**src/rtl/riscv_v_v2i_wb_queue_if.sv**
```systemverilog
// Handshake bundle between the v2i result path, the writeback queue and the scalar writeback port.
interface riscv_v_v2i_wb_queue_if #(
   parameter int unsigned DATA_WIDTH = 32,
   parameter int unsigned TAG_WIDTH  = 5,
   parameter int unsigned DEPTH      = 4
);
   localparam int unsigned CNT_W = $clog2(DEPTH + 1);

   logic                  in_valid;
   logic                  in_ready;
   logic [DATA_WIDTH-1:0] in_data;
   logic [TAG_WIDTH-1:0]  in_rd;
   logic                  out_valid;
   logic                  out_ready;
   logic [DATA_WIDTH-1:0] out_data;
   logic [TAG_WIDTH-1:0]  out_rd;
   logic [CNT_W-1:0]      count;
   logic                  full;
   logic                  empty;

   // The queue itself.
   modport slave (
      input  in_valid, in_data, in_rd, out_ready,
      output in_ready, out_valid, out_data, out_rd, count, full, empty
   );

   // Producer / consumer side (ALU result path and scalar writeback).
   modport master (
      output in_valid, in_data, in_rd, out_ready,
      input  in_ready, out_valid, out_data, out_rd, count, full, empty
   );
endinterface

```
**src/rtl/riscv_v_v2i_wb_queue.sv**
```systemverilog
// First-word fall-through queue holding vector-to-integer results and their scalar rd tag
// until the scalar writeback port takes them; x0-destined results are accepted and dropped.
module riscv_v_v2i_wb_queue #(
   parameter int unsigned DATA_WIDTH = 32,
   parameter int unsigned TAG_WIDTH  = 5,
   parameter int unsigned DEPTH      = 4
) (
   input  logic                     clk,
   input  logic                     rst,
   input  logic                     flush,
   riscv_v_v2i_wb_queue_if.slave    q
);
   localparam int unsigned PTR_W = $clog2(DEPTH);
   localparam int unsigned CNT_W = $clog2(DEPTH + 1);

   typedef struct packed {
      logic [DATA_WIDTH-1:0] data;
      logic [TAG_WIDTH-1:0]  rd;
   } entry_t;

   entry_t             mem_q [DEPTH];
   logic [PTR_W-1:0]   rd_ptr_q, rd_ptr_d;
   logic [PTR_W-1:0]   wr_ptr_q, wr_ptr_d;
   logic [CNT_W-1:0]   count_q, count_d;
   logic               full_c, empty_c;
   logic               push_store_c, pop_c;
   entry_t             head_c;

   assign full_c  = (count_q == CNT_W'(DEPTH));
   assign empty_c = (count_q == CNT_W'(0));

   // in_ready depends only on occupancy, never on out_ready.
   assign push_store_c = q.in_valid && !full_c && !flush && (q.in_rd != TAG_WIDTH'(0));
   assign pop_c        = q.out_ready && !empty_c && !flush;

   always_comb begin
      rd_ptr_d = rd_ptr_q;
      wr_ptr_d = wr_ptr_q;
      count_d  = count_q;
      if (flush) begin
         rd_ptr_d = '0;
         wr_ptr_d = '0;
         count_d  = '0;
      end else begin
         if (push_store_c) wr_ptr_d = wr_ptr_q + PTR_W'(1);
         if (pop_c)        rd_ptr_d = rd_ptr_q + PTR_W'(1);
         if (push_store_c && !pop_c)      count_d = count_q + CNT_W'(1);
         else if (pop_c && !push_store_c) count_d = count_q - CNT_W'(1);
      end
   end

   always_ff @(posedge clk) begin
      if (rst) begin
         rd_ptr_q <= '0;
         wr_ptr_q <= '0;
         count_q  <= '0;
      end else begin
         rd_ptr_q <= rd_ptr_d;
         wr_ptr_q <= wr_ptr_d;
         count_q  <= count_d;
      end
   end

   // Storage is not reset; only pointers and occupancy define validity.
   always_ff @(posedge clk) begin
      if (!rst && push_store_c) begin
         mem_q[wr_ptr_q] <= '{data: q.in_data, rd: q.in_rd};
      end
   end

   assign head_c = empty_c ? entry_t'(0) : mem_q[rd_ptr_q];

   assign q.in_ready  = !full_c;
   assign q.out_valid = !empty_c;
   assign q.out_data  = head_c.data;
   assign q.out_rd    = head_c.rd;
   assign q.count     = count_q;
   assign q.full      = full_c;
   assign q.empty     = empty_c;
endmodule

```
**src/flat_wrapper.sv**
```systemverilog
// flat-port wrapper written by rule: the top's interface ports become plain ports
module riscv_v_v2i_wb_queue_flat 
#(
   parameter int unsigned DATA_WIDTH = 32,
   parameter int unsigned TAG_WIDTH  = 5,
   parameter int unsigned DEPTH      = 4
)
  (clk, rst, flush, q_in_valid, q_in_data, q_in_rd, q_out_ready, q_in_ready, q_out_valid, q_out_data, q_out_rd, q_count, q_full, q_empty);
  riscv_v_v2i_wb_queue_if #(.DATA_WIDTH(DATA_WIDTH), .TAG_WIDTH(TAG_WIDTH), .DEPTH(DEPTH)) q_i ();
  input  logic clk;
  input  logic rst;
  input  logic flush;
  input wire logic [$bits(q_i.in_valid)-1:0] q_in_valid;
  input wire logic [$bits(q_i.in_data)-1:0] q_in_data;
  input wire logic [$bits(q_i.in_rd)-1:0] q_in_rd;
  input wire logic [$bits(q_i.out_ready)-1:0] q_out_ready;
  output wire logic [$bits(q_i.in_ready)-1:0] q_in_ready;
  output wire logic [$bits(q_i.out_valid)-1:0] q_out_valid;
  output wire logic [$bits(q_i.out_data)-1:0] q_out_data;
  output wire logic [$bits(q_i.out_rd)-1:0] q_out_rd;
  output wire logic [$bits(q_i.count)-1:0] q_count;
  output wire logic [$bits(q_i.full)-1:0] q_full;
  output wire logic [$bits(q_i.empty)-1:0] q_empty;
  assign q_i.in_valid = q_in_valid;
  assign q_i.in_data = q_in_data;
  assign q_i.in_rd = q_in_rd;
  assign q_i.out_ready = q_out_ready;
  assign q_in_ready = q_i.in_ready;
  assign q_out_valid = q_i.out_valid;
  assign q_out_data = q_i.out_data;
  assign q_out_rd = q_i.out_rd;
  assign q_count = q_i.count;
  assign q_full = q_i.full;
  assign q_empty = q_i.empty;
  riscv_v_v2i_wb_queue #(.DATA_WIDTH(DATA_WIDTH), .TAG_WIDTH(TAG_WIDTH), .DEPTH(DEPTH)) u_core (.clk(clk), .rst(rst), .flush(flush), .q(q_i));
endmodule
```
**config.mk**
```make
export PLATFORM = asap7
export DESIGN_NAME = riscv_v_v2i_wb_queue_flat
export DESIGN_NICKNAME = d
export VERILOG_FILES = /design/src/rtl/riscv_v_v2i_wb_queue_if.sv /design/src/rtl/riscv_v_v2i_wb_queue.sv /design/src/flat_wrapper.sv
export SDC_FILE = /design/constraint.sdc
export NUM_CORES = 1
export LEC_CHECK = 0
export ABC_AREA = 1
export BUFFER_PORTS_ARGS = -buffer_cell BUFx2_ASAP7_75t_R
export CAP_MARGIN = 15
export CORE_MARGIN = 1.5
export CORE_UTILIZATION = 33
export CORNER = TC
export DETAILED_ROUTE_END_ITERATION = 6
export SYNTH_ARGS = -nofsm -noshare
export SYNTH_HDL_FRONTEND = slang
export SYNTH_SLANG_ARGS = --single-unit
```
**constraint.sdc**
```tcl
# times in ps, capacitances in fF
create_clock -name clk -period 300 [get_ports clk]
set_clock_uncertainty 15 [all_clocks]
set_input_delay 15 -clock clk [delete_from_list [all_inputs] [get_ports clk]]
set_output_delay 15 -clock clk [all_outputs]
set_load 2 [all_outputs]
```
==> results of run 1 <==
layout by cell type (no fill, tap or decap):
cell type,count
AND3x4,2
NAND2x1,132
INVx2,2
INVx6,3
BUFx3,59
BUFx4f,4
OAI21x1,3
CKINVDCx6p67,1
NAND2x2,99
BUFx2,205
INVx1,13
CKINVDCx5p33,1
BUFx16f,1
AND2x2,3
XOR2x2,1
BUFx6f,40
BUFx24,2
BUFx4,4
INVx3,6
AO21x1,223
BUFx12f,41
NAND3x1,3
OA21x2,79
DFFHQNx2,2
AND3x2,1
OR2x4,1
INVx4,1
DFFHQNx1,155
NOR2x1,12
OR3x1,1
INVx5,3
BUFx10,19
NOR2x2,2
AND3x1,4
AOI21x1,41
registers in the layout (all words and copies together) (netlist names), named ones only:
signal           flops
u_core.q.count       3
u_core.mem_q       148
u_core.wr_ptr_q      2
u_core.rd_ptr_q      2
final timing paths:
check | to | slack (ps) | cells past startpoint
worst min-delay path | u_core.wr_ptr_q[1] | 5 | 6
worst min register to register | u_core.mem_q[3][32] | 47 | 2
worst max-delay path | q_out_rd[4] | -33 | 5
worst max register to register | u_core.mem_q[3][18] | -26 | 12
final cells by class:
type | instances | area share
flip-flops and latches | 157 | 0.292
well taps | 134 | 0.0249
repair buffers | 354 | 0.243
inverters | 19 | 0.00632
clock buffers | 21 | 0.0291
multi-input cells | 607 | 0.395
clock inverters | 11 | 0.00985
kinds of logic after synthesis:
| kind of cell | share of synthesized area |
|---|---|
| AND/OR/NAND/NOR | 0.218 |
| AO/OA/AOI/OAI | 0.296 |
| flip-flops | 0.415 |
| buffers and inverters | 0.0687 |
| XOR/XNOR | 0.00145 |
routing by layer:
metal  part of all wire  up-vias  wire, µm
M3                 0.50      466      1530
M6                    0        0         0
M2                 0.40     4943      1220
M4                0.084       63       256
M5                0.017        0        52
M1                    -     3444         -
M7                    0        -         0
through the flow:
stage | cell area, µm² | hold slack, ps
floorplan | 110 | 7.72
global placement | 117 | 33.5
detailed placement | 117 | 33.6
CTS | 138 | 2.74
global route | 157 | 2.58
finish | 157 | 4.59
report_power, final:
part           switching [mW]  internal [mW]
combinational           0.123          0.193
clock                   0.271          0.342
sequential             0.0461          0.715
total                   0.440           1.25
timing repair:
item,CTS,global route
pin swaps,1,100
endpoints found under the hold margin,157,0
endpoints found under the setup margin,38,183
gates resized for setup,66,237
hold buffers,159,0
gates cloned,6,34
setup buffers,4,37
worst min-delay path: stages:
cell and delay [ps]:
BUFx2 13, BUFx2 21, BUFx2 20, NOR2x1 13
OA21x2 19, OA21x2 15
==> metrics.cfg, run 1 <==
[place]
dp_hpwl_um = 1540
io_buffers = 85
place.gp.congestion = 0.521
post-place-ws_ps = 9.60
dp_cells = 1033

[global_routing]
top_usage_layer = M2
grt_overflow = 0
grt_pass1_wl_um = 4060
grt_max_degree = 44
grt_use_m4 = 0.0199
use_m2 = 0.166
use_m3 = 0.139
grtUsageTotal = 0.0695
grt_pass1_vias = 7763

[sta]
fmax_mhz = 3000
period_share = 1.11
worst_pin_slew_ps = 113
setup_viol = 145
hold_viol = 0
relSlewSlack = 0.646
min_period_ps = 333
finalSetupTns_ps = -2546
rsz0062_at_grt = true
drv_slew = 0
setup_ws_ps = -33.5

[clocking]
clock_sinks = 157
h-tree-depth = 4
cts_root_buf = BUFx4
clkLatencyLatePin_ps = 84
clk_pin_slew_ps = 17
cts_tree = built
clockBufferDepth = 2
cts_inserted_buffers = 17

[min_path]
hp-start = rst
hp-class = input pin to flop

[yosys]
syn_inst = 850
yosys-top-cells-count = AO21x1, NAND2x1, DFFHQNx1
seq_area_frac_synth = 0.415
yosysMostFrequentCell = AO21x1
synth_fp_nets = 892
synthTopCellsByArea = DFFHQNx1, AO21x1, NAND2x1
synth.top_cell.area_share = 0.415
synth_warnings = 1
ys_types = 23
synthArstFlopShare = 0
yosysTopAreaCell = DFFHQNx1
synth_seq_cells = 157
syn_area_um2 = 110
synthFlopType = DFFHQNx1
avgSynthCellArea_um2 = 0.130

[critical_path]
start_kind = flop
critPathKind = flop to output port
endpoint_kind = output port
critPathMaxFanout = 37
crit_top_cell = AO21x1
worstPathArrival_ps = 303
rr_startpoint = u_core.q.count[0]
crit_chain = BUFx6f > AO21x1 > AO21x1 > AOI21x1 > BUFx3
max_stage_delay_ps = 64
cp.required_ps = 270
cp_slowest_cell = DFFHQNx1
crit_buf_inv = 2
crit_family = compound AO/OA/AOI/OAI gates

[die]
ios = 86
core-area_um2 = 330
rows = 67
die_w_um = 21.3
die_y_um = 21.3
start_util = 0.334
dieArea_um2 = 453

[route]
vias = 8916
drt_wl_total_um = 3070
drc = 0
vias_per_cell = 6.84
drt_first_pass_iters = 3
wl_per_cell_um = 2.35
antenna_left = 0
drt-initial-drc-count = 141

[power]
power_density_mw_per_mm2 = 10800
leakage_nw = 185
finalPower_mw = 1.69
irDropWorstVdd_mv = 6.33

[run_status]
violations = setup timing
status = finished with violations

[final_layout]
finalNonFillerCells = 1303
diodes = 0
synthToLayoutAreaGrowth_pct = 42.2
multiInputGateArea_um2 = 62.0
finalCoreUtilization = 0.475
drive_gt1_frac = 0.498
final_net_count = 1198
fillers = 1636
regArea_um2 = 45.8

[job]
max_cap_viol_count = 0

Power figures use the tool's default switching activity.
==> inputs of run 2 (changes only) <==
--- a/config.mk
+++ b/config.mk
@@ -11,6 +11,7 @@
 export CORE_MARGIN = 1.5
 export CORE_UTILIZATION = 33
 export CORNER = TC
+export CTS_BUF_LIST = BUFx4_ASAP7_75t_R
 export DETAILED_ROUTE_END_ITERATION = 6
 export SYNTH_ARGS = -nofsm -noshare
 export SYNTH_HDL_FRONTEND = slang
==> run 2 against run 1 <==
The run still ends with setup timing unresolved. Routed wire length shrank 1.7%. Critical path depth rose by 7. Highest routed layer unchanged. Sequential share of layout area up 0.74 points.
==> metrics.cfg, run 2 (same netlist as run 1, synthesis figures left out) <==
[sta]
whs_ps = 2.86  ; -1.73 ps
setup_viol = 154  ; +6.2%
setup_ws_ps = -30.5  ; +2.96 ps
fmax_mhz = 3030  ; +0.90%
hold_viol = 0  ; unchanged
period_share = 1.10  ; -0.00987
worst_pin_slew_ps = 125  ; +11.8 ps
drv_slew = 0  ; unchanged
relSlewSlack = 0.609  ; -0.0368
rsz0062_at_grt = true
min_period_ps = 330  ; -2.96 ps

[critical_path]
crit_chain = NAND2x2 > BUFx3 > INVx3 > AOI21x1 > NAND2x2 > NOR2x2 > BUFx6f > NAND2x2 > BUFx6f > BUFx12f > NAND2x2 > OA21x2
critPathKind = flop to flop
rr_startpoint = u_core.q.count[0]
cp_slowest_cell = DFFHQNx1
crit_buf_inv = 5  ; +3
endpoint_kind = flop
worstPathArrival_ps = 380  ; +77 ps
startpoint = u_core.q.count[0]
crit_top_cell = NAND2x2
crit_family = buffers and inverters
cp.required_ps = 350  ; +80 ps
start_kind = flop
max_stage_delay_ps = 64  ; about the same
critPathMaxFanout = 8  ; -78%

[final_layout]
drive_gt1_frac = 0.506  ; +0.00776
top_register = u_core.mem_q
final_net_count = 1186  ; -1.0%
largest_reg_flops = 148  ; unchanged
mostFrequentLayoutCells = AO21x1, BUFx2, DFFHQNx1
layout_commonest_cell = AO21x1
synthToLayoutAreaGrowth_pct = 38.7
diodes = 0  ; unchanged

[place]
io_buffers = 85  ; unchanged
place.gp.congestion = 0.521  ; unchanged
dp_hpwl_um = 1540  ; unchanged
post-place-ws_ps = 9.60  ; unchanged

[power]
leakage_nw = 176  ; -5.2%
power_density_mw_per_mm2 = 9520  ; -12%
irDropWorstVdd_mv = 3.10  ; -51%
finalPower_mw = 1.46  ; -14%

[route]
drt-initial-drc-count = 130  ; -7.8%
wl_m3_um = 1490  ; -2.7%
wl_per_cell_um = 2.33  ; -0.82%
wl_m4_um = 254  ; -0.78%
drc = 0  ; unchanged
drt_wl_total_um = 3010  ; -1.7%
vias_per_cell = 6.82  ; -0.26%
wirelength_m2_um = 1210  ; -0.74%
antenna_left = 0  ; unchanged
vias = 8811  ; -1.2%
drt_first_pass_iters = 3  ; unchanged

[run_status]
violations = setup timing
status = finished with violations

[die]
start_util = 0.334  ; unchanged
die_y_um = 21.3  ; unchanged
rows = 67  ; unchanged
core-area_um2 = 330  ; unchanged
ios = 86  ; unchanged
dieArea_um2 = 453  ; unchanged
die_w_um = 21.3  ; unchanged

[job]
max_cap_viol_count = 0  ; unchanged

[clocking]
cts_tree = built
h-tree-depth = 4  ; unchanged
cts_root_buf = BUFx4
clockBufferDepth = 2  ; unchanged
clock_sinks = 157  ; unchanged
cts_inserted_buffers = 17  ; unchanged
clkLatencyLatePin_ps = 77  ; -8 ps
clk_pin_slew_ps = 28  ; +11 ps

[global_routing]
grtUsageTotal = 0.0691  ; -0.000465
grt_overflow = 0  ; unchanged
grt_pass1_wl_um = 4030  ; -0.74%
grt_pass1_vias = 7675  ; -1.1%
grt_max_degree = 44  ; unchanged

[min_path]
hp-class = input pin to flop
hp-start = q_in_rd[3]

==> run 2: area by class of cell <==
| class | instances | area (µm²) |
|---|---|---|
| clock buffer | 17 | 1.74 |
| clock inverter | 15 | 1.84 |
| fill | 1638 | 177 |
| inverter | 19 | 0.991 |
| multi-input combinational | 607 | 62.9 |
| sequential | 157 | 45.8 |
| tap | 134 | 3.91 |
| timing repair buffer | 342 | 35.8 |
==> run 2: worst register-to-register path: stages (launching register included) <==
cell      delay, ps
DFFHQNx1         64
NAND2x2          21
BUFx3            21
INVx3             9
AOI21x1          20
NAND2x2          15
NOR2x2           19
BUFx6f           21
NAND2x2          22
BUFx6f           31
BUFx12f          19
NAND2x2          19
OA21x2           22
==> run 2: repair_timing <==
action,4_1_cts,5_1_grt
hold buffers,147,6
setup endpoints to repair,38,186
resized for setup,60,236
setup buffers,4,36
pin swaps,1,120
endpoints found under the hold margin,157,7
cloned,6,32
==> run 2: worst paths after layout <==
kind	to	depth (start not counted)	slack, ps
min reg2reg	u_core.mem_q[3][5]	2	46
max reg2reg	u_core.mem_q[1][18]	12	-30
min	u_core.mem_q[2][3]	6	3
max	u_core.mem_q[1][18]	12	-30
==> run 2: where the power goes <==
| group | total [mW] | internal [mW] | switching [mW] |
|---|---|---|---|
| combinational | 0.313 | 0.191 | 0.122 |
| clock | 0.386 | 0.130 | 0.256 |
| sequential | 0.758 | 0.709 | 0.0488 |
| total | 1.46 | 1.03 | 0.427 |
==> run 2: per-stage QoR <==
stage | util | area (µm²) | TNS, ps | std cells
6_report | 0.463 | 153 | -2905 | 1291
5_1_grt | 0.463 | 153 | -4816 | 1291
4_1_cts | 0.407 | 134 | -1020 | 1222
3_5_place_dp | 0.356 | 117 | 0 | 1033
3_3_place_gp | 0.356 | 117 | 0 | 1033
2_1_floorplan | - | 110 | 0 | 850
==> run 2: routing by layer <==
metal / share of wire / vias to the layer above / global-route usage
M1: - / 3420 / -
M2: 0.40 / 4915 / 0.165
M3: 0.50 / 412 / 0.138
M4: 0.084 / 64 / 0.0194
M5: 0.017 / 0 / 0.0125
M6: 0 / 0 / 0
M7: 0 / - / 0
==> inputs of run 3 (changes only) <==
--- a/config.mk
+++ b/config.mk
@@ -13,6 +13,7 @@
 export CORNER = TC
 export CTS_BUF_LIST = BUFx4_ASAP7_75t_R
 export DETAILED_ROUTE_END_ITERATION = 6
+export SETUP_SLACK_MARGIN = 2.0
 export SYNTH_ARGS = -nofsm -noshare
 export SYNTH_HDL_FRONTEND = slang
 export SYNTH_SLANG_ARGS = --single-unit
==> run 3 against run 2 <==
The flow still finishes with violations (setup timing). Fmax shrank 2.1%. Sequential share of layout area grew 0.42 points. First-iteration DRC count grew 22%. Register-to-register slack gained 3 ps. Clock power shrank 8.3%. Core utilization shrank 0.64 points. Die area is the same. Largest power group unchanged. Highest routed layer unchanged.
==> metrics.cfg, run 3 (same netlist as run 1, synthesis figures left out) <==
[route]
wl_m4_um = 200  ; -21%
drc = 0  ; unchanged
antenna_left = 0  ; unchanged
vias = 8680  ; -1.5%
wl_per_cell_um = 2.32  ; -0.76%
drt-initial-drc-count = 158  ; +22%
wirelength_m2_um = 1230  ; +1.5%
wl_m3_um = 1460  ; -2.2%
vias_per_cell = 6.81  ; -0.25%
drt_first_pass_iters = 3  ; unchanged
drt_wl_total_um = 2950  ; -2.0%

[sta]
finalSetupTns_ps = -2969  ; -64.1 ps
fmax_mhz = 2960  ; -2.1%
worst_pin_slew_ps = 109  ; -15.9 ps
setup_ws_ps = -37.7  ; -7.17 ps
rsz0062_at_grt = true
setup_viol = 186  ; +21%
relSlewSlack = 0.658  ; +0.0495
hold_viol = 0  ; unchanged
period_share = 1.13  ; +0.0239
drv_slew = 0  ; unchanged
whs_ps = 4.04  ; +1.18 ps
min_period_ps = 338  ; +7.17 ps

[clocking]
cts_tree = built
cts_root_buf = BUFx4
h-tree-depth = 4  ; unchanged
clk_pin_slew_ps = 26  ; -2 ps
clkLatencyLatePin_ps = 77  ; about the same
clock_sinks = 157  ; unchanged
clockBufferDepth = 2  ; unchanged
cts_inserted_buffers = 17  ; unchanged

[power]
irDropWorstVdd_mv = 3.70  ; +20%
p_comb_frac = 0.218  ; +0.003
internal_power_mw = 1.02  ; -0.70%
leakage_nw = 173  ; -1.6%
p_sw_frac = 0.281  ; -0.0118
clkPwrFrac = 0.249  ; -0.016
p_switching_uw = 400  ; -6.2%
seq_power_share = 0.533  ; +0.013
power_density_mw_per_mm2 = 9430  ; -0.95%

[final_layout]
top_register = u_core.mem_q
largest_reg_flops = 148  ; unchanged
drive_gt1_frac = 0.496  ; -0.00956
diodes = 0  ; unchanged
mostFrequentLayoutCells = AO21x1, BUFx2, DFFHQNx1
final_net_count = 1171  ; -1.3%
synthToLayoutAreaGrowth_pct = 36.8
layout_commonest_cell = AO21x1

[critical_path]
rr_startpoint = u_core.q.count[1]
critPathKind = flop to output port
ff2ff_path_depth = 13  ; +1
reg2reg_to = u_core.mem_q[1][27]
critPathMaxFanout = 37  ; +29
r2r_slack_ps = -27  ; +3 ps
endpoint_kind = output port
worstPathArrival_ps = 308  ; -72 ps
cp.required_ps = 270  ; -80 ps
start_kind = flop

[place]
dp_hpwl_um = 1520  ; -1.5%
io_buffers = 85  ; unchanged
place.gp.congestion = 0.528  ; +1.2%

[die]
core-area_um2 = 330  ; unchanged
die_w_um = 21.3  ; unchanged
dieArea_um2 = 453  ; unchanged
start_util = 0.334  ; unchanged
rows = 67  ; unchanged
ios = 86  ; unchanged
die_y_um = 21.3  ; unchanged

[min_path]
min_path_cells = 6  ; unchanged
hold_end = u_core.mem_q[2][13]
hp-class = input pin to flop
hp-start = q_in_data[8]

[global_routing]
grt_max_degree = 53  ; +20%
grt_pass1_vias = 7538  ; -1.8%
grt_overflow = 0  ; unchanged
grt_pass1_wl_um = 3960  ; -1.7%
grtUsageTotal = 0.0681  ; -0.000973

[run_status]
violations = setup timing
status = finished with violations

[job]
max_cap_viol_count = 0  ; unchanged

run 3: through the flow:
step / util / std cells / power, mW / setup slack (ps) / instance area, µm²
after floorplan: - / 850 / 0.963 / 0.587 / 110
after global placement: 0.356 / 1031 / 1.01 / 6.64 / 118
after detailed placement: 0.356 / 1031 / 1.01 / 3.26 / 118
after CTS: 0.403 / 1211 / 1.38 / -28.0 / 133
after global routing: 0.457 / 1275 / 1.46 / -45.4 / 151
final: 0.457 / 1275 / 1.42 / -37.7 / 151
run 3: worst max path at each step:
| stage | to | slack [ps] |
|---|---|---|
| 2_1_floorplan | u_core.mem_q[2][13] | 0.6 |
| 3_3_place_gp | u_core.mem_q[2][13] | 7 |
| 3_5_place_dp | u_core.mem_q[2][13] | 3 |
| 4_1_cts | q_out_data[16] | -28 |
| 5_1_grt | q_out_data[26] | -45 |
| 6_report | q_out_data[26] | -38 |
run 3: critical path, cell delays in order, from the launching register on:
cell,delay (ps)
DFFHQNx1,66
BUFx6f,32
AO21x1,37
AO21x1,26
AOI21x1,15
BUFx3,22
run 3: power by group through the flow:
stage | Sequential (mW) | Combinational (mW) | Clock [mW]
after floorplan | 0.770 | 0.192 | 0
after global placement | 0.775 | 0.233 | 0
after detailed placement | 0.774 | 0.235 | 0
after CTS | 0.749 | 0.276 | 0.359
after global routing | 0.762 | 0.325 | 0.376
final | 0.759 | 0.310 | 0.354
run 3: repair_timing:
item | CTS | global route
pin swaps | 1 | 83
gates cloned | 4 | 26
endpoints found under the hold margin | 157 | 12
hold buffers | 140 | 10
endpoints found under the setup margin | 39 | 190
setup buffers | 5 | 28
gates resized for setup | 59 | 192
run 3: cell type report:
class | count | area [µm²]
Fill cell | 1710 | 179
Multi-Input combinational cell | 607 | 62.8
Sequential cell | 157 | 45.8
Timing Repair Buffer | 327 | 34.7
Tap cell | 134 | 3.91
Clock buffer | 18 | 1.84
Inverter | 19 | 0.977
Clock inverter | 13 | 0.948
run 3: layer usage:
| layer | global-route usage | share of wire |
|---|---|---|
| M6 | 0 | 0 |
| M3 | 0.136 | 0.49 |
| M4 | 0.0208 | 0.068 |
| M2 | 0.160 | 0.42 |
| M7 | 0 | 0 |
| M5 | 0.0140 | 0.020 |
